<file path="config.mk">
export PLATFORM = asap7
export DESIGN_NAME = timer_counter_flat
export DESIGN_NICKNAME = d
export VERILOG_FILES = /design/src/rtl/timer_counter_pkg.sv /design/src/rtl/timer_counter_if.sv /design/src/rtl/timer_counter.sv /design/src/flat_wrapper.sv
export SDC_FILE = /design/constraint.sdc
export NUM_CORES = 1
export LEC_CHECK = 0
export BUFFER_PORTS_ARGS = -buffer_cell BUFx2_ASAP7_75t_R
export CORE_MARGIN = 1
export CORE_UTILIZATION = 42
export CORNER = WC
export CTS_CLUSTER_SIZE = 30
export DETAILED_ROUTE_END_ITERATION = 7
export PLACE_DENSITY = 0.6
export SLEW_MARGIN = 40
export SYNTH_ARGS = -nofsm -noshare
export SYNTH_HDL_FRONTEND = slang
export SYNTH_SLANG_ARGS = --single-unit
</file>
<file path="constraint.sdc">
# times in ps, capacitances in fF
create_clock -name clk -period 613 [get_ports clk]
set_input_delay 122.6 -clock clk [delete_from_list [all_inputs] [get_ports clk]]
set_output_delay 122.6 -clock clk [all_outputs]
set_load 1 [all_outputs]
</file>
<file path="src/rtl/timer_counter_pkg.sv">
// rtl/timer_counter_pkg.sv - shared register map, CTRL fields, MODE and FSM encodings for timer_counter
package timer_counter_pkg;

    localparam logic [1:0] ADDR_CTRL   = 2'd0;
    localparam logic [1:0] ADDR_PRESET = 2'd1;
    localparam logic [1:0] ADDR_COUNT  = 2'd2;
    localparam logic [1:0] ADDR_RSVD   = 2'd3;

    localparam int CTRL_EN_BIT   = 0;
    localparam int CTRL_MODE_LSB = 1;
    localparam int CTRL_MODE_MSB = 2;
    localparam int CTRL_IM_BIT   = 3;

    typedef enum logic [1:0] {
        MODE_ONESHOT = 2'd0,
        MODE_AUTO    = 2'd1,
        MODE_RSVD2   = 2'd2,
        MODE_RSVD3   = 2'd3
    } mode_e;

    typedef enum logic [1:0] {
        S_IDLE = 2'd0,
        S_LOAD = 2'd1,
        S_CNT  = 2'd2,
        S_INT  = 2'd3
    } state_e;

endpackage

</file>
<file path="src/rtl/timer_counter_if.sv">
// rtl/timer_counter_if.sv - word-addressed register bus and interrupt line of timer_counter
interface timer_counter_if;
    logic [1:0]  addr;
    logic        we;
    logic [31:0] wdata;
    logic [31:0] rdata;
    logic        irq;

    modport master (output addr, output we, output wdata, input rdata, input irq);
    modport slave  (input addr, input we, input wdata, output rdata, output irq);
endinterface

</file>
<file path="src/rtl/timer_counter.sv">
// rtl/timer_counter.sv - programmable down-counter timer with one-shot / auto-reload interrupt
// Optional macro TIMER_AUTORELOAD_EN enables MODE 1 (auto-reload with 1-cycle irq pulse).
module timer_counter
    import timer_counter_pkg::*;
(
    input  logic            clk,
    input  logic            reset,
    timer_counter_if.slave  bus
);

    logic        en;
    logic        im;
    mode_e       mode;
    logic [31:0] preset;
    logic [31:0] count;
    logic [31:0] count_next;
    logic        flag;
    logic        flag_next;
    logic        im_next;
    logic        irq_q;
    logic        hw_en_clr;
    logic        ctrl_wr;
    logic        preset_wr;
    logic [1:0]  wr_mode;
    logic        auto_mode;
    state_e      state;
    state_e      state_next;

    assign ctrl_wr   = bus.we && (bus.addr == ADDR_CTRL);
    assign preset_wr = bus.we && (bus.addr == ADDR_PRESET);

`ifdef TIMER_AUTORELOAD_EN
    assign wr_mode   = bus.wdata[CTRL_MODE_MSB:CTRL_MODE_LSB];
    assign auto_mode = (mode == MODE_AUTO);
`else
    assign wr_mode   = 2'b00;
    assign auto_mode = 1'b0;
`endif

    always_comb begin
        state_next = state;
        count_next = count;
        hw_en_clr  = 1'b0;
        case (state)
            S_IDLE: begin
                if (en) state_next = S_LOAD;
            end
            S_LOAD: begin
                count_next = preset;
                state_next = S_CNT;
            end
            S_CNT: begin
                if (!en) begin
                    state_next = S_IDLE;
                end else if (count > 32'd1) begin
                    count_next = count - 32'd1;
                end else begin
                    // 0 and 1 both expire here, so the counter never wraps
                    count_next = 32'd0;
                    state_next = S_INT;
                end
            end
            S_INT: begin
                if (auto_mode) begin
                    state_next = S_LOAD;
                end else begin
                    hw_en_clr  = 1'b1;
                    state_next = S_IDLE;
                end
            end
            default: state_next = S_IDLE;
        endcase
    end

    // irq is computed from next-cycle flag/IM so it rises on the same edge INT is entered
    always_comb begin
        im_next   = ctrl_wr ? bus.wdata[CTRL_IM_BIT] : im;
        flag_next = flag;
        if (auto_mode) begin
            flag_next = (state_next == S_INT);
        end else if ((state_next == S_INT) && (state != S_INT)) begin
            flag_next = 1'b1;
        end else if (ctrl_wr) begin
            flag_next = 1'b0;
        end
    end

    always_ff @(posedge clk) begin
        if (reset) begin
            state  <= S_IDLE;
            count  <= 32'd0;
            preset <= 32'd0;
            en     <= 1'b0;
            im     <= 1'b0;
            mode   <= MODE_ONESHOT;
            flag   <= 1'b0;
            irq_q  <= 1'b0;
        end else begin
            state <= state_next;
            count <= count_next;
            flag  <= flag_next;
            irq_q <= im_next & flag_next;
            if (ctrl_wr) begin
                en   <= bus.wdata[CTRL_EN_BIT];
                im   <= bus.wdata[CTRL_IM_BIT];
                mode <= mode_e'(wr_mode);
            end else if (hw_en_clr) begin
                en <= 1'b0;
            end
            if (preset_wr) preset <= bus.wdata;
        end
    end

    always_comb begin
        bus.rdata = 32'd0;
        case (bus.addr)
            ADDR_CTRL:   bus.rdata = {28'd0, im, mode, en};
            ADDR_PRESET: bus.rdata = preset;
            ADDR_COUNT:  bus.rdata = count;
            ADDR_RSVD:   bus.rdata = 32'd0;
            default:     bus.rdata = 32'd0;
        endcase
    end

    assign bus.irq = irq_q;

endmodule

</file>
<file path="src/flat_wrapper.sv">
// flat-port wrapper written by rule: the top's interface ports become plain ports
module timer_counter_flat import timer_counter_pkg::*;
  (clk, reset, bus_addr, bus_we, bus_wdata, bus_rdata, bus_irq);
  timer_counter_if bus_i ();
  input  logic clk;
  input  logic reset;
  input wire logic [$bits(bus_i.addr)-1:0] bus_addr;
  input wire logic [$bits(bus_i.we)-1:0] bus_we;
  input wire logic [$bits(bus_i.wdata)-1:0] bus_wdata;
  output wire logic [$bits(bus_i.rdata)-1:0] bus_rdata;
  output wire logic [$bits(bus_i.irq)-1:0] bus_irq;
  assign bus_i.addr = bus_addr;
  assign bus_i.we = bus_we;
  assign bus_i.wdata = bus_wdata;
  assign bus_rdata = bus_i.rdata;
  assign bus_irq = bus_i.irq;
  timer_counter u_core (.clk(clk), .reset(reset), .bus(bus_i));
endmodule
</file>
<file path="asap7_excerpts/config.mk">
# From asap7/config.mk (excerpt)
# A value set with ?= is a default, which the design's own settings replace.
export DONT_USE_CELLS          = *x1p*_ASAP7* *xp*_ASAP7*
export DONT_USE_CELLS          += SDF* ICG*
export IO_PLACER_H             ?= M4
export IO_PLACER_V             ?= M5
export MIN_ROUTING_LAYER       ?= M2
export MIN_CLK_ROUTING_LAYER   ?= M4
export MAX_ROUTING_LAYER       ?= M7
</file>
<file path="asap7_excerpts/tech.lef">
# From asap7/lef/asap7_tech_1x_201209.lef (excerpt)
LAYER M1
  TYPE ROUTING ;
  DIRECTION VERTICAL ;
  PITCH 0.036 ;
  WIDTH 0.018 ;
END M1
LAYER M2
  TYPE ROUTING ;
  DIRECTION HORIZONTAL ;
  WIDTH 0.018 ;
  PITCH 0.045 0.036 ;
END M2
LAYER M3
  TYPE ROUTING ;
  DIRECTION VERTICAL ;
  PITCH 0.036 ;
  WIDTH 0.018 ;
END M3
LAYER M4
  TYPE ROUTING ;
  DIRECTION HORIZONTAL ;
  PITCH 0.048 ;
  WIDTH 0.024 ;
END M4
LAYER M5
  TYPE ROUTING ;
  DIRECTION VERTICAL ;
  PITCH 0.048 ;
  WIDTH 0.024 ;
END M5
LAYER M6
  TYPE ROUTING ;
  DIRECTION HORIZONTAL ;
  PITCH 0.064 ;
  WIDTH 0.032 ;
END M6
LAYER M7
  TYPE ROUTING ;
  DIRECTION VERTICAL ;
  PITCH 0.064 ;
  WIDTH 0.032 ;
  TYPE ROUTING ;
  DIRECTION VERTICAL ;
END M7
# From asap7/lef/asap7sc7p5t_28_R_1x_220121a.lef (excerpt)
SITE asap7sc7p5t
  CLASS CORE ;
  SIZE 0.054 BY 0.270 ;
END asap7sc7p5t
</file>
<file path="asap7_excerpts/setRC.tcl">
# From asap7/setRC.tcl (excerpt)
# Resistance in kohm and capacitance in fF, per um of wire. Final timing uses extracted values instead.
set_layer_rc -layer M2 -resistance 4.62311E-02 -capacitance 1.84542E-01
set_layer_rc -layer M3 -resistance 3.63251E-02 -capacitance 1.53955E-01
set_layer_rc -layer M4 -resistance 2.03083E-02 -capacitance 1.89434E-01
set_layer_rc -layer M5 -resistance 1.93005E-02 -capacitance 1.71593E-01
set_layer_rc -layer M6 -resistance 1.18619E-02 -capacitance 1.76146E-01
set_layer_rc -layer M7 -resistance 1.25311E-02 -capacitance 1.47030E-01
set_wire_rc -signal -resistance 3.23151E-02 -capacitance 1.73323E-01
set_wire_rc -clock -resistance 5.13971E-02 -capacitance 1.44549E-01
</file>
<file path="asap7_excerpts/cells.lib">
/* Parts of the Liberty data used for synthesis and timing (excerpt, values as in the source). It
   holds, for a selection of cell families, the type with the most total area after synthesis of the
   first run. It also covers part of the worst setup path after layout of the first run. Delay
   tables are given for some arcs of that path. All files have the units and conditions of the
   first. Everything else is left out. */
/* asap7/lib/NLDM/asap7sc7p5t_INVBUF_RVT_SS_nldm_220122.lib.gz */
library (asap7sc7p5t_INVBUF_RVT_SS_nldm_211120) {
  delay_model : table_lookup;
  capacitive_load_unit (1,ff);
  leakage_power_unit : "1pW";
  time_unit : "1ps";
  voltage_unit : "1V";
  nom_temperature : 100;
  nom_voltage : 0.63;
  operating_conditions (PVT_0P63V_100C) {
    process : 1;
    temperature : 100;
    voltage : 0.63;
  }
  cell (BUFx2_ASAP7_75t_R) {
    area : 0.0729;
    leakage_power () {
      value : 1885.9;
    }
    pin (Y) {
      direction : output;
      function : "A";
    }
    pin (A) {
      direction : input;
      capacitance : 0.5065;
    }
  }
}
/* asap7/lib/NLDM/asap7sc7p5t_OA_RVT_SS_nldm_211120.lib.gz */
library (asap7sc7p5t_OA_RVT_SS_nldm_211120) {
  lu_table_template (delay_template_7x7_x1) {
    variable_1 : input_net_transition;
    variable_2 : total_output_net_capacitance;
  }
  cell (OAI21x1_ASAP7_75t_R) {
    area : 0.11664;
    pin (Y) {
      direction : output;
      function : "(!A1 * !A2) + (!B)";
      timing () {
        related_pin : "A1";
        timing_sense : negative_unate;
        timing_type : combinational;
        cell_fall (delay_template_7x7_x1) {
          index_1 ("5, 10, 20, 40, 80, 160, 320");
          index_2 ("0.72, 1.44, 2.88, 5.76, 11.52, 23.04, 46.08");
          values ( \
            "10.7625, 14.0003, 20.3536, 32.9316, 58.0303, 108.173, 208.434", \
            "12.0554, 15.3365, 21.7456, 34.3535, 59.4565, 109.616, 209.887", \
            "14.4147, 17.9204, 24.3574, 37.0268, 62.2047, 112.372, 212.595", \
            "17.9391, 22.0894, 29.4123, 42.3568, 67.5714, 117.476, 217.801", \
            "23.0167, 28.4098, 37.3755, 52.2025, 78.2571, 128.292, 228.581", \
            "29.6326, 37.0388, 48.958, 67.7813, 97.8503, 150.134, 250.372", \
            "37.9143, 48.3251, 64.6455, 89.9423, 128.052, 189.172, 294.402" \
          );
        }
      }
    }
    pin (A1) {
      direction : input;
      capacitance : 1.02824;
    }
    pin (A2) {
      direction : input;
      capacitance : 0.874367;
    }
    pin (B) {
      direction : input;
      capacitance : 1.16756;
    }
  }
  cell (OAI22x1_ASAP7_75t_R) {
    area : 0.1458;
    leakage_power () {
      value : 2409.13;
    }
    pin (Y) {
      direction : output;
      function : "(!A1 * !A2) + (!B1 * !B2)";
    }
    pin (A1) {
      direction : input;
      capacitance : 0.986373;
    }
    pin (A2) {
      direction : input;
      capacitance : 1.12479;
    }
    pin (B1) {
      direction : input;
      capacitance : 0.900174;
    }
    pin (B2) {
      direction : input;
      capacitance : 1.03847;
    }
  }
}
/* asap7/lib/NLDM/asap7sc7p5t_SEQ_RVT_SS_nldm_220123.lib */
library (asap7sc7p5t_SEQ_RVT_SS_nldm_220123) {
  lu_table_template (delay_template_7x7) {
    variable_1 : input_net_transition;
    variable_2 : total_output_net_capacitance;
  }
  cell (DFFHQNx1_ASAP7_75t_R) {
    area : 0.2916;
    leakage_power () {
      value : 3148.24;
    }
    pin (QN) {
      direction : output;
      function : "IQN";
      timing () {
        related_pin : "CLK";
        timing_sense : non_unate;
        timing_type : rising_edge;
        cell_rise (delay_template_7x7) {
          index_1 ("5, 10, 20, 40, 80, 160, 320");
          index_2 ("0.72, 1.44, 2.88, 5.76, 11.52, 23.04, 46.08");
          values ( \
            "68.8935, 76.5347, 89.0468, 110.158, 148.157, 222.098, 369.315", \
            "70.7005, 78.3365, 90.8545, 111.962, 149.964, 223.905, 371.122", \
            "74.3807, 82.0118, 94.5251, 115.641, 153.635, 227.579, 374.803", \
            "81.1795, 88.81, 101.323, 122.435, 160.434, 234.392, 381.591", \
            "91.51, 99.1698, 111.686, 132.8, 170.79, 244.732, 391.961", \
            "106.218, 113.873, 126.389, 147.51, 185.513, 259.439, 406.666", \
            "126.752, 134.408, 146.944, 168.06, 206.058, 280.033, 427.459" \
          );
        }
      }
    }
    pin (CLK) {
      direction : input;
      capacitance : 0.446638;
    }
    pin (D) {
      direction : input;
      capacitance : 0.524726;
    }
    ff (IQN,IQNN) {
      clocked_on : "CLK";
      next_state : "!D";
    }
  }
}
/* asap7/lib/NLDM/asap7sc7p5t_SIMPLE_RVT_SS_nldm_211120.lib.gz */
library (asap7sc7p5t_SIMPLE_RVT_SS_nldm_211120) {
  cell (NAND2x1_ASAP7_75t_R) {
    area : 0.08748;
    leakage_power () {
      value : 1019.9;
    }
    pin (Y) {
      direction : output;
      function : "(!A) + (!B)";
    }
    pin (A) {
      direction : input;
      capacitance : 0.924899;
    }
    pin (B) {
      direction : input;
      capacitance : 0.924444;
    }
  }
}
</file>
# After elaboration in Yosys (flattened, before gate mapping)

Index checks and enable logic that the tools add are counted.

Bitwise gates (word level): 1
Magnitude comparators: 1
$add $sub $neg: 1
Multiplexer cells: 14
Reductions and logical operators: 8
Equal/unequal tests: 9

Operator list:

| operator              | count |
|---|---|
| $pmux 32 s4           | 1 |
| $mux 32               | 2 |
| $pmux 32 s2           | 1 |
| $gt 32x1->1 const B   | 1 |
| $sub 32x1->32 const B | 1 |
| $eq 2x2->1 const B    | 5 |
| $pmux 2 s4            | 1 |
| $mux 1                | 6 |
| $mux 2                | 3 |
| $eq 2x1->1 const B    | 2 |
| $logic_not 2->1       | 2 |
| $reduce_bool 2->1     | 2 |
| $logic_and 1x1->1     | 3 |
| $ne 2x1->1 const B    | 1 |
| $ne 2x2->1 const B    | 1 |
| $reduce_and 2->1      | 1 |
| $and 1x1->1           | 1 |

Logic and storage cells: 41
Bits of input ports: 37
Register bits after elaboration: 70
Output and inout port bits: 33

# Logic depth before layout (Yosys ltp)

Gate-level depths: netlist of the first run.

Word-level depth: 8
Depth in mapped cells: 8
Gate-level depth less buffers: 5

# Worst setup path after synthesis of the first run

Ideal clock, no wire load.

Path type: input to output
From: input bus_addr[1]
To: output bus_rdata[10]
Data required time: 490.4 ps
Arrival time: 306.0 ps
Path buffers: 2
Path slack: 184.4 ps
Cell stages on the path: 5
Path through: BUFx2 INVx1 NAND2x1 BUFx2 OAI22x1

Word-level cells in the longest chain between the ends: 2
Elaborated cells between the ends (all ways): 5
Those cells by class: eq/ne: 3; mux: 1; reduce/logical: 1

Ends and longest elaborated chain:

| what                               | line                 | RTL |
|---|---|---|
| from (decl)                        | flat_wrapper.sv:7    | `input wire logic [$bits(bus_i.addr)-1:0] bus_addr;` |
| $eq 2x2->1 (tied with other cells) | timer_counter.sv:116 | `case (bus.addr)` |
| $pmux 32 s4 (*)                    | timer_counter.sv:116 |  |
| to (decl)                          | flat_wrapper.sv:10   | `output wire logic [$bits(bus_i.rdata)-1:0] bus_rdata;` |

Every way passes the cells marked *; elsewhere a longest branch is shown, timed or not.

# Final worst setup path of the first run

From: register u_core.count[2]
To: register u_core.count[16]

Word-level cells in the longest chain between the ends: 4
Elaborated cells between the ends (all ways): 5
Those cells by class: add/sub: 1; order compare: 1; mux: 3

Ends and longest elaborated chain:

| what                                         | line                                     | RTL |
|---|---|---|
| from (decl)                                  | timer_counter.sv:15                      | `logic [31:0] count;` |
| from (signal assigned)                       | timer_counter.sv:100                     | `count <= count_next;` |
| $sub 32x1->32 or $gt 32x1->1 (tied branches) | timer_counter.sv:56, timer_counter.sv:55 |  |
| $mux 32 (*)                                  | timer_counter.sv:55                      | `end else if (count > 32'd1) begin` |
| $mux 32 (*)                                  | timer_counter.sv:53                      | `if (!en) begin` |
| $pmux 32 s2 (*)                              | timer_counter.sv:44                      | `case (state)` |

Every way passes the cells marked *; elsewhere a longest branch is shown, timed or not. The select of a mux whose other input is x is not followed.
A chain may end at the register's enable or synchronous reset.

# Cells and area after synthesis of the first run, for the excerpt's cell types

Instances and area:

| library cell                  | count | area (um^2) |
|---|---|---|
| DFFHQNx1                      | 70    | 20.412 |
| OAI22x1                       | 34    | 4.957 |
| BUFx2                         | 67    | 4.884 |
| NAND2x1                       | 43    | 3.762 |
| OAI21x1                       | 5     | 0.583 |
| types not in the excerpt (30) | 287   | 31.099 |
| total                         | 506   | 65.697 |

# Cell delays on the worst setup path of the routed design of the first run

Loads are pin plus wire capacitance. Wire resistance can move a delay away from a plain table lookup.

Path type: register to register
Launch clock arrival: 94.6 ps

Arcs:

| library cell | pins      | transitions  | wire delay to the input (ps) | slew at the input (ps) | load capacitance (fF) | cell delay (ps) | output arrival (ps) |
|---|---|---|---|---|---|---|---|
| DFFHQNx1     | CLK -> QN | rise -> rise | 0.0                          | 36.5                   | 6.59                  | 126.3           | 221.0 |
| AND4x2       | A -> Y    | rise -> rise | 1.0                          | 111.9                  | 5.03                  | 91.5            | 313.4 |
| AND4x1       | D -> Y    | rise -> rise | 0.4                          | 54.9                   | 1.55                  | 59.2            | 373.0 |
| AO31x2       | A3 -> Y   | rise -> rise | 0.0                          | 36.4                   | 12.69                 | 74.8            | 447.8 |
| BUFx6f       | A -> Y    | rise -> rise | 0.3                          | 101.3                  | 18.91                 | 60.5            | 508.6 |
| OAI21x1      | A1 -> Y   | rise -> fall | 9.6                          | 64.2                   | 0.52                  | 19.7            | 537.9 |
| OA211x2      | B -> Y    | fall -> fall | 0.0                          | 20.1                   | 0.56                  | 53.8            | 591.7 |

Arrival time: 591.8 ps
Data required time: 702.5 ps
Path slack: 110.7 ps

==> flow_metrics.py, run 1 <==
metrics = {
    "status": {
        "status": "completed",
    },
    "clocking": {
        "worstSkewPairLatency_ps": 95,
        "cts-root-buf": "BUFx4",
        "postCtsSetupBuffers": 0,
        "cts_tree": "built",
        "path_clk_slew_ps": 36,
        "holdBufCountCts": 0,
        "h-tree-depth": 3,
        "numCtsBuffers": 9,
        "cts_resized": 0,
        "ctsLongestPathBuffers": 2,
        "numClockSinks": 70,
    },
    "floorplanning": {
        "die_area_um2": 210,
        "die_x_um": 14.5,
        "start_util_pct": 42.4,
        "rows": 46,
        "core_region_area_um2": 155,
        "ioPinCount": 70,
        "die_y_um": 14.5,
    },
    "placed_design": {
        "gp_congestion": 0.554,
        "place_hpwl_um": 1000,
        "postPlaceCellArea_um2": 68.6,
        "port_buffers": 69,
    },
    "setup_path": {
        "r2r_slack_ps": 111,
        "ff2ff_path_depth": 6,
        "rr_startpoint": "u_core.count[2]",
        "crit_start": "u_core.count[2]",
        "worstSetupStartpointType": "register",
        "critPathRequiredTime_ps": 702,
        "endpoint": "u_core.count[16]",
        "arrival_ps": 592,
        "crit_fanout": 18,
        "endpoint_kind": "register",
        "critPathKind": "reg2reg",
        "r2r_end": "u_core.count[16]",
    },
    "sta": {
        "fin_skew_ps": 6.92,
        "setup_violations": 0,
        "hold_viol_final": 0,
        "slew_viol_final": 0,
        "rsz0062_at_grt": "no",
        "tightest_slew_ps": 178,
        "clock.fmax_mhz": 1990,
        "setup_tns_ps": 0,
        "period_share_pct": 81.9,
        "max-slew-margin-rel_pct": 44.3,
        "period_needed_ps": 502,
    },
    "logic_synthesis": {
        "synth.avg_cell_area_um2": 0.130,
        "yosysWarnings": 1,
        "syn-instance-count": 506,
        "synth_area_um2": 65.7,
        "syn-num-nets": 543,
        "ys_types": 35,
        "ys_async_sr_fraction_pct": 0,
        "ys_ff_latch": 70,
        "synthFlopType": "DFFHQNx1",
        "ys_seq_area_share_pct": 31.1,
    },
    "drt": {
        "drt_pass1_iterations": 4,
        "route.vias.total": 4812,
        "viasPerCell": 7.80,
        "ant_nets": 0,
        "drtIter0Drc": 105,
        "drcViolationCount": 0,
        "wl_per_cell_um": 2.31,
        "wirelength_um": 1430,
    },
    "worst_hold_path": {
        "min_path_type": "in2reg",
    },
    "global_route": {
        "grt_use_total_pct": 8.44,
        "use_m4_pct": 2.23,
        "grt_pass1_vias": 4580,
        "grt-ovfl-total": 0,
        "grt_pass1_wl_um": 2280,
        "grt_use_m3_pct": 16.4,
        "grt_max_degree": 48,
        "grt_use_m2_pct": 19.4,
        "busiest_layer": "M2",
    },
    "job": {
        "cap_violations": 0,
    },
    "power_and_ir_drop": {
        "leakagePower_nw": 984,
        "p_per_area_nw_per_um2": 3650,
        "irDropWorstVdd_uv": 1080,
    },
    "finish": {
        "nets": 557,
        "diodes": 0,
        "drive_above_1_share_pct": 36.6,
        "final_area_um2": 70.5,
        "syn2layout_area_growth_pct": 7.30,
    },
}
[power breakdown]
part / total [mW] / leakage, nW / switching, mW / internal [mW]
clock: 0.0813 / 33.4 / 0.0383 / 0.0429
sequential: 0.117 / 182 / 0.00561 / 0.112
combinational: 0.0585 / 768 / 0.0276 / 0.0302
total: 0.257 / 984 / 0.0715 / 0.185
[cells by family after synthesis]
logic type,share of synthesized area (%)
flip-flops,31.1
AO/OA/AOI/OAI,35.4
XOR/XNOR,2.69
buffers and inverters,11.4
AND/OR/NAND/NOR,19.5
[final cells by class]
class | instances | area, um^2
Tap cell | 92 | 2.68
Timing Repair Buffer | 82 | 6.46
Clock inverter | 1 | 0.0729
Clock buffer | 15 | 1.84
Multi-Input combinational cell | 330 | 37.8
Inverter | 27 | 1.21
Sequential cell | 70 | 20.4
Fill cell | 779 | 84.4
[sequential cells by signal, indices dropped and copies added, names as in the netlist]
name,flops
u_core.en,1
u_core.count,32
u_core.flag,1
u_core.im,1
u_core.preset,32
u_core.bus.irq,1
u_core.state,2
[synthesized netlist by cell type (2+ instances only)]
cell type	count	area share, %
DFFHQNx1	70	31
BUFx2	67	7.4
NAND2x1	43	5.7
AO21x1	39	5.2
OA211x2	38	6.7
OAI22x1	34	7.5
INVx1	27	1.8
AND4x1	25	3.9
AND3x1	24	3.2
AOI21x1	23	4.1
AND2x2	15	2.0
OA21x2	15	2.3
AOI211x1	12	3.2
AND5x1	8	1.4
BUFx3	8	1.1
OA221x2	6	2.1
XOR2x2	6	1.5
AO221x1	5	1.1
OAI21x1	5	0.89
OR3x1	5	0.67
XNOR2x2	5	1.2
AOI221x1	4	1.2
BUFx6f	3	0.67
NOR2x1	3	0.40
OR4x1	3	0.47
AND4x2	2	0.36
NAND3x1	2	0.49
OR2x2	2	0.27
[placed cells by master, fill, tap and decap left out, drive strengths merged]
cell,Yosys,routed
BUF,79,97
DFFHQN,70,70
NAND2,43,43
AO21,39,39
OA211,38,38
OAI22,34,34
INV,27,28
AND4,27,27
AND3,25,25
AOI21,23,23
AND2,15,15
OA21,15,15
AOI211,12,12
AND5,9,9
OA221,6,6
XOR2,6,6
OR3,5,5
XNOR2,5,5
OAI21,5,5
AO221,5,5
AOI221,4,4
OR4,3,3
NOR2,3,3
OR2,2,2
NAND3,2,2
AO31,1,1
OA33,1,1
AO32,1,1
AO22,1,1
[worst min path at each step]
stage / slack (ps) / end / startpoint / cells past startpoint
floorplan: 105 / u_core.count[3] / u_core.count[3] / 2
global placement: 115 / u_core.count[27] / u_core.preset[27] / 2
detailed placement: 115 / u_core.count[27] / u_core.preset[27] / 2
CTS: 71 / u_core.preset[15] / bus_wdata[15] / 2
global route: 66 / u_core.preset[23] / bus_wdata[23] / 2
finish: 73 / u_core.preset[23] / bus_wdata[23] / 2
[routing by layer]
metal	share of wire (%)	wire length, um	up-vias
M2	42	600	2670
M5	3.7	53	0
M4	6.3	90	58
M7	0	0	-
M6	0	0	0
M3	48	682	216
M1	-	-	1868
[per-stage QoR]
step	setup WS, ps	total power, mW	hold WS (ps)	cells	utilization (%)
6_report	111	0.257	73.4	617	45.5
4_1_cts	115	0.258	70.5	617	45.5
5_1_grt	94.2	0.265	65.7	617	45.5
2_1_floorplan	184	0.173	105	506	-
3_3_place_gp	123	0.179	115	597	43.9
3_5_place_dp	117	0.180	115	601	44.3
[critical path, stage by stage, from the launching register on]
cell,delay (ps)
DFFHQNx1,126
AND4x2,91
AND4x1,59
AO31x2,75
BUFx6f,60
OAI21x1,20
OA211x2,54
Power figures use the tool's default switching activity.
==> inputs of run 2 (changes only) <==
==> constraint.sdc (replaced) <==
# times in ps, capacitances in fF
create_clock -name clk -period 500 [get_ports clk]
set_input_delay 100 -clock clk [delete_from_list [all_inputs] [get_ports clk]]
set_output_delay 100 -clock clk [all_outputs]
set_load 1 [all_outputs]
==> run 2 against run 1 <==
  * Global-route usage down 0.11 points
  * Sequential power up 22%
  * Highest routed layer unchanged
  * Hold slack worse by 21 ps
  * Final area up 1.4%
  * Largest cell class unchanged
  * Non-clock buffer count up 12
  * Register-to-register slack worse by 59 ps
  * First-iteration DRC count down 46%
==> flow_metrics.py, run 2 (synthesized netlist as in run 1, its figures left out) <==
metrics = {
    "status": {
        "status": "completed",
    },
    "placed_design": {
        "place_hpwl_um": 1030,
        "port_buffers": 69,
        "placed_cells_incl_taps": 613,
        "gp_congestion": 0.566,
        "pre_cts_ws_ps": 58.9,
        "postPlaceCellArea_um2": 69.3,
    },
    "sta": {
        "rsz0062_at_grt": "no",
        "fin_skew_ps": 6.88,
        "clock.fmax_mhz": 2230,
        "slew_viol_final": 0,
        "max-slew-margin-rel_pct": 46.5,
        "hold_viol_final": 0,
        "setup_violations": 0,
        "whs_ps": 52.2,
        "tightest_slew_ps": 171,
        "layout_setup_ws_ps": 51.4,
        "period_needed_ps": 449,
        "setup_tns_ps": 0,
        "period_share_pct": 89.7,
    },
    "finish": {
        "final_common_cell": "BUFx2",
        "nets": 569,
        "top_regs": "u_core.count (32), u_core.preset (32), u_core.state (2)",
        "syn2layout_area_growth_pct": 8.83,
        "nFillCells": 797,
        "instances_no_fill": 628,
        "postLayoutCoreUtil_pct": 46.2,
        "drive_above_1_share_pct": 37.9,
        "mostFrequentLayoutCells": "BUFx2 (85), DFFHQNx1 (70), NAND2x1 (43)",
        "diodes": 0,
        "final_area_um2": 71.5,
    },
    "drt": {
        "viasPerCell": 7.63,
        "route.vias.total": 4794,
        "dr_wl_m3_um": 668,
        "m4_length_um": 95,
        "drcViolationCount": 0,
        "wl_per_cell_um": 2.24,
        "wirelength_um": 1400,
        "wl_m2_um": 585,
        "ant_nets": 0,
        "drtIter0Drc": 57,
        "drt_pass1_iterations": 4,
    },
    "floorplanning": {
        "ioPinCount": 70,
        "start_util_pct": 42.4,
        "rows": 46,
        "die_y_um": 14.5,
        "core_region_area_um2": 155,
        "die_area_um2": 210,
        "die_x_um": 14.5,
    },
    "clocking": {
        "ctsLongestPathBuffers": 2,
        "path_clk_slew_ps": 36,
        "worstSkewPairLatency_ps": 94,
        "holdBufCountCts": 0,
        "cts_resized": 0,
        "numCtsBuffers": 9,
        "postCtsSetupBuffers": 0,
        "numClockSinks": 70,
        "h-tree-depth": 3,
        "cts-root-buf": "BUFx4",
        "cts_tree": "built",
    },
    "setup_path": {
        "ff2ff_path_depth": 6,
        "crit_fanout": 11,
        "arrival_ps": 536,
        "critPathKind": "reg2reg",
        "critPathMaxStageDelay_ps": 116,
        "rr_startpoint": "u_core.count[9]",
        "path_buf_inv": 1,
        "cp_cell_sequence": "AND4x1 > AND4x1 > AO31x2 > BUFx2 > AOI211x1 > AO32x1",
        "critPathRequiredTime_ps": 587,
        "endpoint_kind": "register",
        "r2r_slack_ps": 51,
        "worst_path_most_repeated_cell": "AND4x1",
        "worstSetupStartpointType": "register",
        "r2r_end": "u_core.count[30]",
        "crit_family": "simple AND/OR/NAND/NOR gates",
        "critical-path-slowest-cell": "DFFHQNx1",
    },
    "worst_hold_path": {
        "hold_start": "bus_wdata[31]",
        "min_path_type": "in2reg",
        "min_delay_path_depth": 2,
        "hold-path-endpoint": "u_core.preset[31]",
    },
    "power_and_ir_drop": {
        "finalPower_mw": 0.328,
        "irDropWorstVdd_uv": 1760,
        "combPwrFrac_pct": 22.1,
        "power_frac_seq_pct": 43.7,
        "switchingPower_mw": 0.0863,
        "p_per_area_nw_per_um2": 4580,
        "leakagePower_nw": 1000,
        "switching_share_pct": 26.3,
        "p_int_mw": 0.240,
        "p_clk_share_pct": 34.2,
    },
    "global_route": {
        "grt_use_total_pct": 8.33,
        "grt_pass1_vias": 4605,
        "grt_max_degree": 65,
        "grt_pass1_wl_um": 2250,
        "grt-ovfl-total": 0,
    },
    "job": {
        "cap_violations": 0,
    },
}
==> run 2: cell count changes in the layout (fill, tap and decap cells not counted) <==
cell and change:
INVx2 +1, BUFx5 -1, INVx3 -2, BUFx24 +1, BUFx2 +11, BUFx6f -2, BUFx3 +3
==> run 2: worst max path at each step <==
stage,start,to,cells after the start
global route,u_core.state[0],u_core.count[30],5
CTS,u_core.count[9],u_core.count[30],6
finish,u_core.count[9],u_core.count[30],6
global placement,u_core.state[0],u_core.count[12],5
detailed placement,bus_addr[0],bus_rdata[18],6
floorplan,u_core.count[1],u_core.count[30],6
==> run 2: area by class of cell <==
cell class / count / area [um^2] / area share (%)
Timing Repair Buffer: 94 / 7.19 / 10.1
Sequential cell: 70 / 20.4 / 28.5
Multi-Input combinational cell: 330 / 37.8 / 52.9
Inverter: 27 / 1.20 / 1.67
Clock buffer: 15 / 2.20 / 3.08
Tap cell: 92 / 2.68 / 3.75
==> run 2: layer usage <==
layer / up-vias / global-route usage (%) / share of wire, %
M7: - / 0 / 0
M1: 1891 / - / -
M4: 49 / 2.24 / 6.8
M2: 2648 / 19.1 / 42
M6: 0 / 0 / 0
M3: 206 / 16.1 / 48
M5: 0 / 3.25 / 3.9
==> run 2: worst register-to-register path, delay by kind of cell (launching register included) <==
family,cells,stage delay (ps)
simple gates,2,137
compound gates,3,128
flops,1,116
buf+inv,1,62
==> run 2: power groups by stage <==
stage          registers, mW  clock network [mW]  logic, mW
2_1_floorplan          0.147                   0     0.0643
3_3_place_gp           0.148                   0     0.0719
3_5_place_dp           0.148                   0     0.0722
4_1_cts                0.143               0.113     0.0726
5_1_grt                0.144               0.118     0.0761
6_report               0.143               0.112     0.0725
